<file path="src/rtl/wdt_pkg.sv">
// Shared watchdog definitions: FSM state encoding and default counter width.
package wdt_pkg;
    localparam int unsigned WDT_CNT_WIDTH = 5;

    typedef enum logic [1:0] {
        IDLE    = 2'd0,
        ARMED   = 2'd1,
        RECOVER = 2'd2,
        FAULT   = 2'd3
    } wdt_state_t;
endpackage

</file>
<file path="src/rtl/wdt_interval_timer.sv">
// Loadable up/down counter with a terminal-value flag.
module wdt_interval_timer #(
    parameter int unsigned W    = 5,
    parameter bit          DOWN = 1'b0,
    parameter int unsigned LOAD = 0,
    parameter int unsigned TERM = 0
) (
    input  logic clk,
    input  logic rst_n,
    input  logic load,
    input  logic step,
    output logic term
);
    logic [W-1:0] cnt;

    always_ff @(posedge clk or negedge rst_n) begin
        if (!rst_n)    cnt <= '0;
        else if (load) cnt <= W'(LOAD);
        else if (step) cnt <= DOWN ? cnt - 1'b1 : cnt + 1'b1;
    end

    assign term = (cnt == W'(TERM));
endmodule

</file>
<file path="src/rtl/wdt_service_ctrl.sv">
// Watchdog service supervisor: kicks on proven liveness, recovers on timeout,
// escalates to a sticky fault after repeated timeouts.
module wdt_service_ctrl
    import wdt_pkg::*;
#(
    parameter int unsigned CNT_WIDTH     = WDT_CNT_WIDTH,
    parameter int unsigned KICK_INTERVAL = 8,
    parameter int unsigned HOLDOFF       = 4,
    parameter int unsigned MAX_RETRY     = 3
) (
    input  logic       clk,
    input  logic       rst_n,
    input  logic       en,
    input  logic       alive,
    input  logic       timeout,
    output logic       service,
    output logic       wd_rst_req,
    output logic       fault,
    output logic [1:0] state,
    output logic [1:0] retry_cnt
);
    localparam int unsigned HW = (HOLDOFF > 1) ? $clog2(HOLDOFF) : 1;

    wdt_state_t state_q, state_d;
    logic       svc_d, wdr_d, fault_d, seen_q, seen_d;
    logic [1:0] retry_d;
    logic       k_load, k_step, k_term, h_load, h_step, h_term;

    wdt_interval_timer #(.W(CNT_WIDTH), .DOWN(1'b0), .LOAD(0), .TERM(KICK_INTERVAL - 1)) u_kick (
        .clk(clk), .rst_n(rst_n), .load(k_load), .step(k_step), .term(k_term)
    );

    wdt_interval_timer #(.W(HW), .DOWN(1'b1), .LOAD(HOLDOFF - 1), .TERM(0)) u_holdoff (
        .clk(clk), .rst_n(rst_n), .load(h_load), .step(h_step), .term(h_term)
    );

    always_comb begin
        state_d = state_q;
        svc_d   = 1'b0;
        wdr_d   = 1'b0;
        fault_d = fault;
        retry_d = retry_cnt;
        seen_d  = seen_q;
        k_load  = 1'b0;
        k_step  = 1'b0;
        h_load  = 1'b0;
        h_step  = 1'b0;
        case (state_q)
            IDLE: begin
                k_load = 1'b1;
                seen_d = 1'b0;
                if (en) begin
                    state_d = ARMED;
                    svc_d   = 1'b1;
                end
            end
            ARMED: begin
                if (!en) begin
                    state_d = IDLE;
                    k_load  = 1'b1;
                    seen_d  = 1'b0;
                end else if (timeout) begin
                    k_load = 1'b1;
                    seen_d = 1'b0;
                    if (retry_cnt == 2'(MAX_RETRY - 1)) begin
                        state_d = FAULT;
                        fault_d = 1'b1;
                    end else begin
                        state_d = RECOVER;
                        retry_d = retry_cnt + 2'd1;
                        wdr_d   = 1'b1;
                        h_load  = 1'b1;
                    end
                end else if (k_term) begin
                    k_load = 1'b1;
                    // A missed window leaves the watchdog to expire on its own.
                    if (seen_q || alive) begin
                        svc_d   = 1'b1;
                        seen_d  = 1'b0;
                        retry_d = 2'd0;
                    end
                end else begin
                    k_step = 1'b1;
                    if (alive) seen_d = 1'b1;
                end
            end
            RECOVER: begin
                k_load = 1'b1;
                if (h_term) begin
                    seen_d  = 1'b0;
                    state_d = en ? ARMED : IDLE;
                    svc_d   = en;
                end else begin
                    h_step = 1'b1;
                end
            end
            FAULT: ;
            default: state_d = IDLE;
        endcase
    end

    always_ff @(posedge clk or negedge rst_n) begin
        if (!rst_n) begin
            state_q    <= IDLE;
            service    <= 1'b0;
            wd_rst_req <= 1'b0;
            fault      <= 1'b0;
            retry_cnt  <= 2'd0;
            seen_q     <= 1'b0;
        end else begin
            state_q    <= state_d;
            service    <= svc_d;
            wd_rst_req <= wdr_d;
            fault      <= fault_d;
            retry_cnt  <= retry_d;
            seen_q     <= seen_d;
        end
    end

    assign state = state_q;
endmodule

</file>
<file path="config.mk">
export PLATFORM = ihp-sg13g2
export DESIGN_NAME = wdt_service_ctrl
export DESIGN_NICKNAME = d
export VERILOG_FILES = /design/src/rtl/wdt_pkg.sv /design/src/rtl/wdt_interval_timer.sv /design/src/rtl/wdt_service_ctrl.sv
export SDC_FILE = /design/constraint.sdc
export NUM_CORES = 1
export LEC_CHECK = 0
export ABC_AREA = 1
export BUFFER_PORTS_ARGS = -buffer_cell sg13g2_buf_2
export CORE_AREA = 24 24 87 90
export CTS_CLUSTER_SIZE = 4
export DETAILED_ROUTE_END_ITERATION = 6
export DIE_AREA = 0 0 111 114
export SYNTH_ARGS = -nofsm -noshare
export SYNTH_HDL_FRONTEND = slang
export SYNTH_SLANG_ARGS = --single-unit
export TNS_END_PERCENT = 50
</file>
<file path="constraint.sdc">
create_clock -name clk -period 1.7 [get_ports clk]
set_input_delay 0 -clock clk [delete_from_list [all_inputs] [get_ports clk]]
set_output_delay 0 -clock clk [all_outputs]
set_load 0.02 [all_outputs]
</file>
==> results.sh, run 1 <==
export IMPL_power_share_switching=0.307
export IMPL_worstPathArrival_ps=960
export IMPL_grt_setup_unrepaired="no"
export IMPL_share_seq_of_total_power=0.578
export IMPL_place_port_buffers=11
export IMPL_hp_class="input port to register"
export IMPL_cts_buffers_inserted=5
export IMPL_power_share_clock=0.113
export IMPL_initial_utilization=0.381
export IMPL_max_cap_viol_count=0
export IMPL_power_switching_w=0.000383
export IMPL_cellLeakagePower_nw=140
export IMPL_antenna_found_initial=0
export IMPL_top_level_ports=12
export IMPL_setup_worst_path_start_class="register"
export IMPL_xor_xnor_share_of_the_synthesized_area=0.0200
export IMPL_cts_resized=0
export IMPL_number_of_remaining_drc_errors=0
export IMPL_finalClockSkew_ps=5.85
export IMPL_finalCoreUtilization=0.431
export IMPL_placement_rows=16
export IMPL_time_the_worst_path_needs_with_i_o_delays_and_setup_ps=908
export IMPL_global_route_usage_total=0.0316
export IMPL_worstPathCellList="nand2_2, nor3_2, inv_1, nor2_2, nand2_1, o21ai_1"
export IMPL_grt_ovfl_total=0
export IMPL_critical_path_required_ps=1750
export IMPL_path_delay_family="simple AND/OR/NAND/NOR gates"
export IMPL_final_hold_viol_count=0
export IMPL_full_die_area_um2=12700
export IMPL_yosysWarningCount=1
export IMPL_outcome="complete, no violations"
export IMPL_cts_tree="built"
export IMPL_yosys_register_bits=15
export IMPL_final_setup_violations=0
export IMPL_clk_root_buffer_cell="sg13g2_buf_2"
export IMPL_slew_headroom=0.906
export IMPL_wire_length_of_the_first_global_routing_pass_mm=4.15
export IMPL_cts_sink_count=15
export IMPL_worst_r2r_path_depth=6
export IMPL_syn_inst=101
export IMPL_drt_iter0_markers=88
export IMPL_yosys_mux_area_fraction=0
export IMPL_synthesis_area_per_instance_um2=14.4
export IMPL_worstSetupPathType="register to register"
export IMPL_drv_fanout=0
export IMPL_max_clock_freq_ghz=1.10
export IMPL_worstPathMaxFanout=7
export IMPL_crit_start="state[0]"
export IMPL_timing_critical_path_slowest_cell_delay_ps=270
export IMPL_hold_path_cell_count=3
export IMPL_ctsLongestPathBuffers=2
export IMPL_antenna_cells=0
export IMPL_maximum_number_of_pins_on_one_net_before_global_route_repair=9
export IMPL_synth_seq_area_share=0.507
export IMPL_cts_repair_timing_setup_buffer_count=0
export IMPL_totalPowerFinal_w=0.00125
export IMPL_route_detailed_vias_per_inst=5.68
export IMPL_via_count_of_the_first_global_routing_pass=704
export IMPL_worst_pin_slew_ps=235
export IMPL_synth_lib_cells_used_distinct=20
export IMPL_die_height_um=114
export IMPL_via_count=687
export IMPL_post_route_cells_drive_above_1_share=0.223
export IMPL_worst_skew_pair_late_latency_ps=190
export IMPL_syn_to_final_growth_pct=13.1
export IMPL_r2r_end="u_kick.cnt[3]"
export IMPL_synth_comb_area_leader="simple AND/OR/NAND/NOR gates"
export IMPL_synthSimpleGateAreaFrac=0.373
export IMPL_timing_final_max_slew_violations=0
export IMPL_cts_max_level=2
export IMPL_final_period_utilization=0.534
export IMPL_final_fill_count=248
export IMPL_detailedPlacementHpwl_mm=1.95
export IMPL_tap_cell_count=0
export IMPL_design_final_nets=127
export IMPL_worstSetupEndpointType="register"
export IMPL_synth_compound_gate_area_share=0.0475
export IMPL_setup_reg_to_reg_worst_slack_ps=790
export IMPL_internal_power_w=0.000862
export IMPL_routed_wirelength_mm=2.51
export IMPL_max_vdd_ir_drop_v=0.00544
export IMPL_dieWidth_um=111
export IMPL_power_density_nw_per_um2=759
export IMPL_comb_power_share=0.310
export IMPL_ff_to_ff_start="state[0]"
export IMPL_cts_reportedPaths_clkPinSlew_ps=50
export IMPL_drtPass1Iterations=4
export IMPL_timing_critical_path_slowest_stage_cell="sg13g2_dfrbpq_1"
export IMPL_setup_tns_final_ps=0
export IMPL_detail_route_antenna_nets=0
export IMPL_fin_area_um2=1640
export IMPL_routabilityCongestion=0.484
export IMPL_routed_wire_length_per_instance_um=20.7
export IMPL_post_cts_hold_buffer_count=2
export IMPL_postSynthNetCount=106
export IMPL_hold_path_startpoint="timeout"
export IMPL_crit_buf_inv=1
export IMPL_dpl_instance_area_um2=1560
export IMPL_design_core_area_um2=3800
export IMPL_hold_path_end="wd_rst_req"
export IMPL_netlist_area_before_placement_um2=1450
[synth_stat cells]
library cell     instances  share of area
sg13g2_nor3_1            4          0.025
sg13g2_nor2_1            8          0.040
sg13g2_nor2b_1           4          0.025
sg13g2_o21ai_1           3          0.019
sg13g2_nand2b_1          1         0.0063
sg13g2_nor2_2            6          0.045
sg13g2_a21oi_1           2          0.013
sg13g2_nor3_2            1          0.011
sg13g2_nand3_1           6          0.038
sg13g2_nor2b_2           1         0.0088
sg13g2_nand4_1           1         0.0075
sg13g2_nand2_2           3          0.023
sg13g2_nand3b_1          1         0.0088
sg13g2_xor2_1            1          0.010
sg13g2_nand2_1          27           0.14
sg13g2_a21o_1            1         0.0088
sg13g2_dfrbpq_1         15           0.51
sg13g2_inv_1            14          0.053
sg13g2_xnor2_1           1          0.010
sg13g2_a22oi_1           1         0.0075
[area by class of cell]
cell class / instances / area, um^2 / area share
inverters: 14 / 76.2 / 0.0465
repair buffers: 14 / 140 / 0.0852
multi-input cells: 72 / 639 / 0.389
clock buffers: 5 / 45.4 / 0.0277
flip-flops and latches: 15 / 735 / 0.448
clock inverters: 1 / 5.44 / 0.00332
[state kept, by name, summed over array words and instances (netlist names)]
signal / flops
service: 1
fault: 1
seen_q: 1
u_kick.cnt: 5
retry_cnt: 2
u_holdoff.cnt: 2
state: 2
wd_rst_req: 1
[routing by layer]
| layer | routed length (um) | GRT usage | part of all wire | up-vias |
|---|---|---|---|---|
| Metal1 | - | - | - | 367 |
| Metal2 | 1310 | 0.0771 | 0.52 | 299 |
| Metal3 | 1110 | 0.0523 | 0.44 | 21 |
| Metal4 | 87 | 0 | 0.035 | 0 |
| Metal5 | 0 | 0 | 0 | - |
[how the worst max path moves through the flow]
stage	depth (start not counted)	to	slack, ps
after CTS	6	u_kick.cnt[3]	800
after floorplan	6	u_kick.cnt[3]	890
after detailed placement	6	u_kick.cnt[3]	820
final	6	u_kick.cnt[3]	790
after global routing	6	u_kick.cnt[3]	690
after global placement	6	u_kick.cnt[3]	840
[worst register-to-register path: cells and delay by family (launching register included)]
family | cells | stage delay, ps
AO/OA/AOI/OAI | 1 | 50
buffers and inverters | 1 | 60
flip-flops | 1 | 270
AND/OR/NAND/NOR | 4 | 380
[layout by cell type, fill, tap and decap left out, drive strengths merged]
| cell | Yosys | layout |
|---|---|---|
| nor2b | 5 | 5 |
| a21oi | 2 | 2 |
| nor3 | 5 | 5 |
| a22oi | 1 | 1 |
| inv | 14 | 15 |
| xnor2 | 1 | 1 |
| dfrbpq | 15 | 15 |
| dlygate4sd3 | 0 | 2 |
| nand3 | 6 | 6 |
| nand2b | 1 | 1 |
| nand4 | 1 | 1 |
| nand2 | 30 | 30 |
| o21ai | 3 | 3 |
| a21o | 1 | 1 |
| xor2 | 1 | 1 |
| nor2 | 14 | 14 |
| buf | 0 | 17 |
| nand3b | 1 | 1 |
[cell families (layout without fill, tap and decap cells)]
kind of cell	count (synthesis)	count (layout)
compound gates	7	7
simple gates	63	63
flops	15	15
buf+inv	14	34
xor+xnor	2	2
[power groups by stage]
stage	Sequential, W	Clock [W]	Combinational, W
after floorplan	0.000752	0	0.000230
after global placement	0.000724	0	0.000377
after detailed placement	0.000726	0	0.000384
after CTS	0.000719	0.000147	0.000389
after global routing	0.000731	0.000166	0.000437
final	0.000719	0.000140	0.000386
[through the flow]
| stage | worst slack, ps | instances | hold WS [ps] |
|---|---|---|---|
| floorplan | 891 | 101 | 90.1 |
| global placement | 839 | 113 | 185 |
| detailed placement | 822 | 113 | 187 |
| CTS | 798 | 121 | 40.4 |
| global route | 690 | 121 | 42.4 |
| finish | 792 | 121 | 42.0 |
No activity file was read; power rests on OpenSTA's default activity.
==> inputs of run 2 (changes only) <==
Clock period 1.7 ns to 0.9 ns, I/O delays scaled along.
==> run 2 against run 1 <==
Effect of this change: clock skew is 0.75 ps lower; clock power rose by 89%; wire length decreased by 1.9%; critical path depth fell by 1; sequential power up 89%; flip-flop and latch count unchanged; final cell count grew 1.7%; core utilization increased by 0.48 points; worst setup slack lost 720 ps; largest power group unchanged.
==> results.sh, run 2 (synthesis gave the netlist of run 1 again) <==
export IMPL_post_route_cells_drive_above_1_share=0.236
export IMPL_timing_critical_path_slowest_stage_cell="sg13g2_dfrbpq_1"
export IMPL_largest_register_ffs=5
export IMPL_worstPathCellList="inv_1, nor2_1, nor2_2, nor2b_1, a21oi_1"
export IMPL_syn_to_final_growth_pct=14.4
export IMPL_final_setup_violations=0
export IMPL_dp_worst_setup_slack_ps=60.5
export IMPL_number_of_remaining_drc_errors=0
export IMPL_detail_route_antenna_nets=0
export IMPL_grt_ovfl_total=0
export IMPL_cellLeakagePower_nw=140
export IMPL_clk_root_buffer_cell="sg13g2_buf_2"
export IMPL_worst_skew_pair_late_latency_ps=190
export IMPL_final_hold_viol_count=0
export IMPL_post_route_metal2_wirelength_mm=1.36
export IMPL_cts_max_level=2
export IMPL_routabilityCongestion=0.482
export IMPL_worstPathMaxFanout=7
export IMPL_drv_fanout=0
export IMPL_top_level_ports=12
export IMPL_max_clock_freq_ghz=1.21
export IMPL_routed_wirelength_mm=2.46
export IMPL_setup_worst_path_start_class="register"
export IMPL_worst_pin_slew_ps=157
export IMPL_maximum_number_of_pins_on_one_net_before_global_route_repair=9
export IMPL_cts_buffers_inserted=5
export IMPL_power_density_nw_per_um2=1430
export IMPL_full_die_area_um2=12700
export IMPL_path_delay_family="simple AND/OR/NAND/NOR gates"
export IMPL_worstSetupEndpointType="register"
export IMPL_antenna_cells=0
export IMPL_place_port_buffers=11
export IMPL_finalClockSkew_ps=5.10
export IMPL_wire_length_of_the_first_global_routing_pass_mm=4.20
export IMPL_max_vdd_ir_drop_v=0.0107
export IMPL_drt_iter0_markers=57
export IMPL_final_cell_mix="sg13g2_nand2_1 (27), sg13g2_buf_2 (17), sg13g2_inv_1 (15)"
export IMPL_layout_cells_most_common="sg13g2_nand2_1"
export IMPL_die_height_um=114
export IMPL_cts_sink_count=15
export IMPL_ctsLongestPathBuffers=2
export IMPL_via_count=670
export IMPL_crit_buf_inv=1
export IMPL_critical_path_required_ps=970
export IMPL_outcome="complete, no violations"
export IMPL_timing_critical_path_slowest_cell_delay_ps=270
export IMPL_detailedPlacementHpwl_mm=1.92
export IMPL_design_core_area_um2=3800
export IMPL_worstPathArrival_ps=900
export IMPL_cts_tree="built"
export IMPL_worstSetupPathType="register to register"
export IMPL_route_detailed_vias_per_inst=5.45
export IMPL_design_final_nets=129
export IMPL_routed_wire_length_per_instance_um=20.0
export IMPL_time_the_worst_path_needs_with_i_o_delays_and_setup_ps=827
export IMPL_final_worst_path_setup_slack_ps=72.8
export IMPL_finalCoreUtilization=0.436
export IMPL_cts_reportedPaths_clkPinSlew_ps=50
export IMPL_tap_cell_count=0
export IMPL_dieWidth_um=111
export IMPL_slew_headroom=0.937
export IMPL_largest_register="u_kick.cnt"
export IMPL_via_count_of_the_first_global_routing_pass=731
export IMPL_global_route_usage_total=0.0314
export IMPL_timing_final_max_slew_violations=0
export IMPL_antenna_found_initial=0
export IMPL_final_period_utilization=0.919
export IMPL_hp_class="input port to register"
export IMPL_route_metal4_wl_um=23
export IMPL_max_cap_viol_count=0
export IMPL_placement_rows=16
export IMPL_drtPass1Iterations=4
export IMPL_wl_metal3_mm=1.08
export IMPL_initial_utilization=0.381
[run 2: changes by cell type in the layout (fill, tap and decap cells not counted)]
cell and change:
sg13g2_buf_1 +1, sg13g2_buf_2 +1, sg13g2_dfrbpq_1 -1, sg13g2_dfrbpq_2 +1
[run 2: power by group]
| group | internal [W] | switching (W) | total [W] |
|---|---|---|---|
| Combinational | 0.000300 | 0.000438 | 0.000738 |
| Clock | 0.000113 | 0.000152 | 0.000265 |
| Sequential | 0.00123 | 0.000132 | 0.00136 |
[run 2: what timing repair did]
item	in CTS	in global routing
hold buffers	2	0
setup endpoints to repair	0	8
hold endpoints to repair	2	0
setup buffers	0	1
gates resized for setup	0	1
[run 2: worst min-delay path, stage by stage]
cell,delay [ps]
sg13g2_buf_2,90
sg13g2_nand2_2,60
sg13g2_nor2_2,40
[run 2: worst paths after layout]
check,startpoint,to,slack (ps),depth (start not counted)
hold reg to reg,fault,fault,290,1
hold / removal,timeout,wd_rst_req,40,3
setup reg to reg,state[1],seen_q,70,5
min in group asynchronous,rst_n,fault,60,1
setup / recovery,state[1],seen_q,70,5
max in group asynchronous,rst_n,u_kick.cnt[4],620,2
[run 2: metal layers]
metal,GRT usage,part of all wire
Metal2,0.0775,0.55
Metal3,0.0514,0.44
Metal4,0,0.0093
Metal5,0,0
[run 2: area by class of cell]
cell class | count | area (um^2)
Fill cell | 235 | 2140
Sequential cell | 15 | 737
Multi-Input combinational cell | 72 | 639
Timing Repair Buffer | 16 | 156
Inverter | 14 | 76.2
Clock buffer | 5 | 45.4
Clock inverter | 1 | 5.44
[run 2: stage by stage]
step / setup TNS (ps) / cell area (um^2) / power, W / cells / hold slack [ps]
2_1_floorplan: 0 / 1450 / 0.00186 / 101 / 90.1
4_1_cts: 0 / 1650 / 0.00238 / 122 / 40.5
3_3_place_gp: 0 / 1570 / 0.00209 / 114 / 186
3_5_place_dp: 0 / 1570 / 0.00211 / 114 / 187
6_report: 0 / 1660 / 0.00237 / 123 / 41.9
5_1_grt: -0.974 / 1660 / 0.00254 / 123 / 39.3
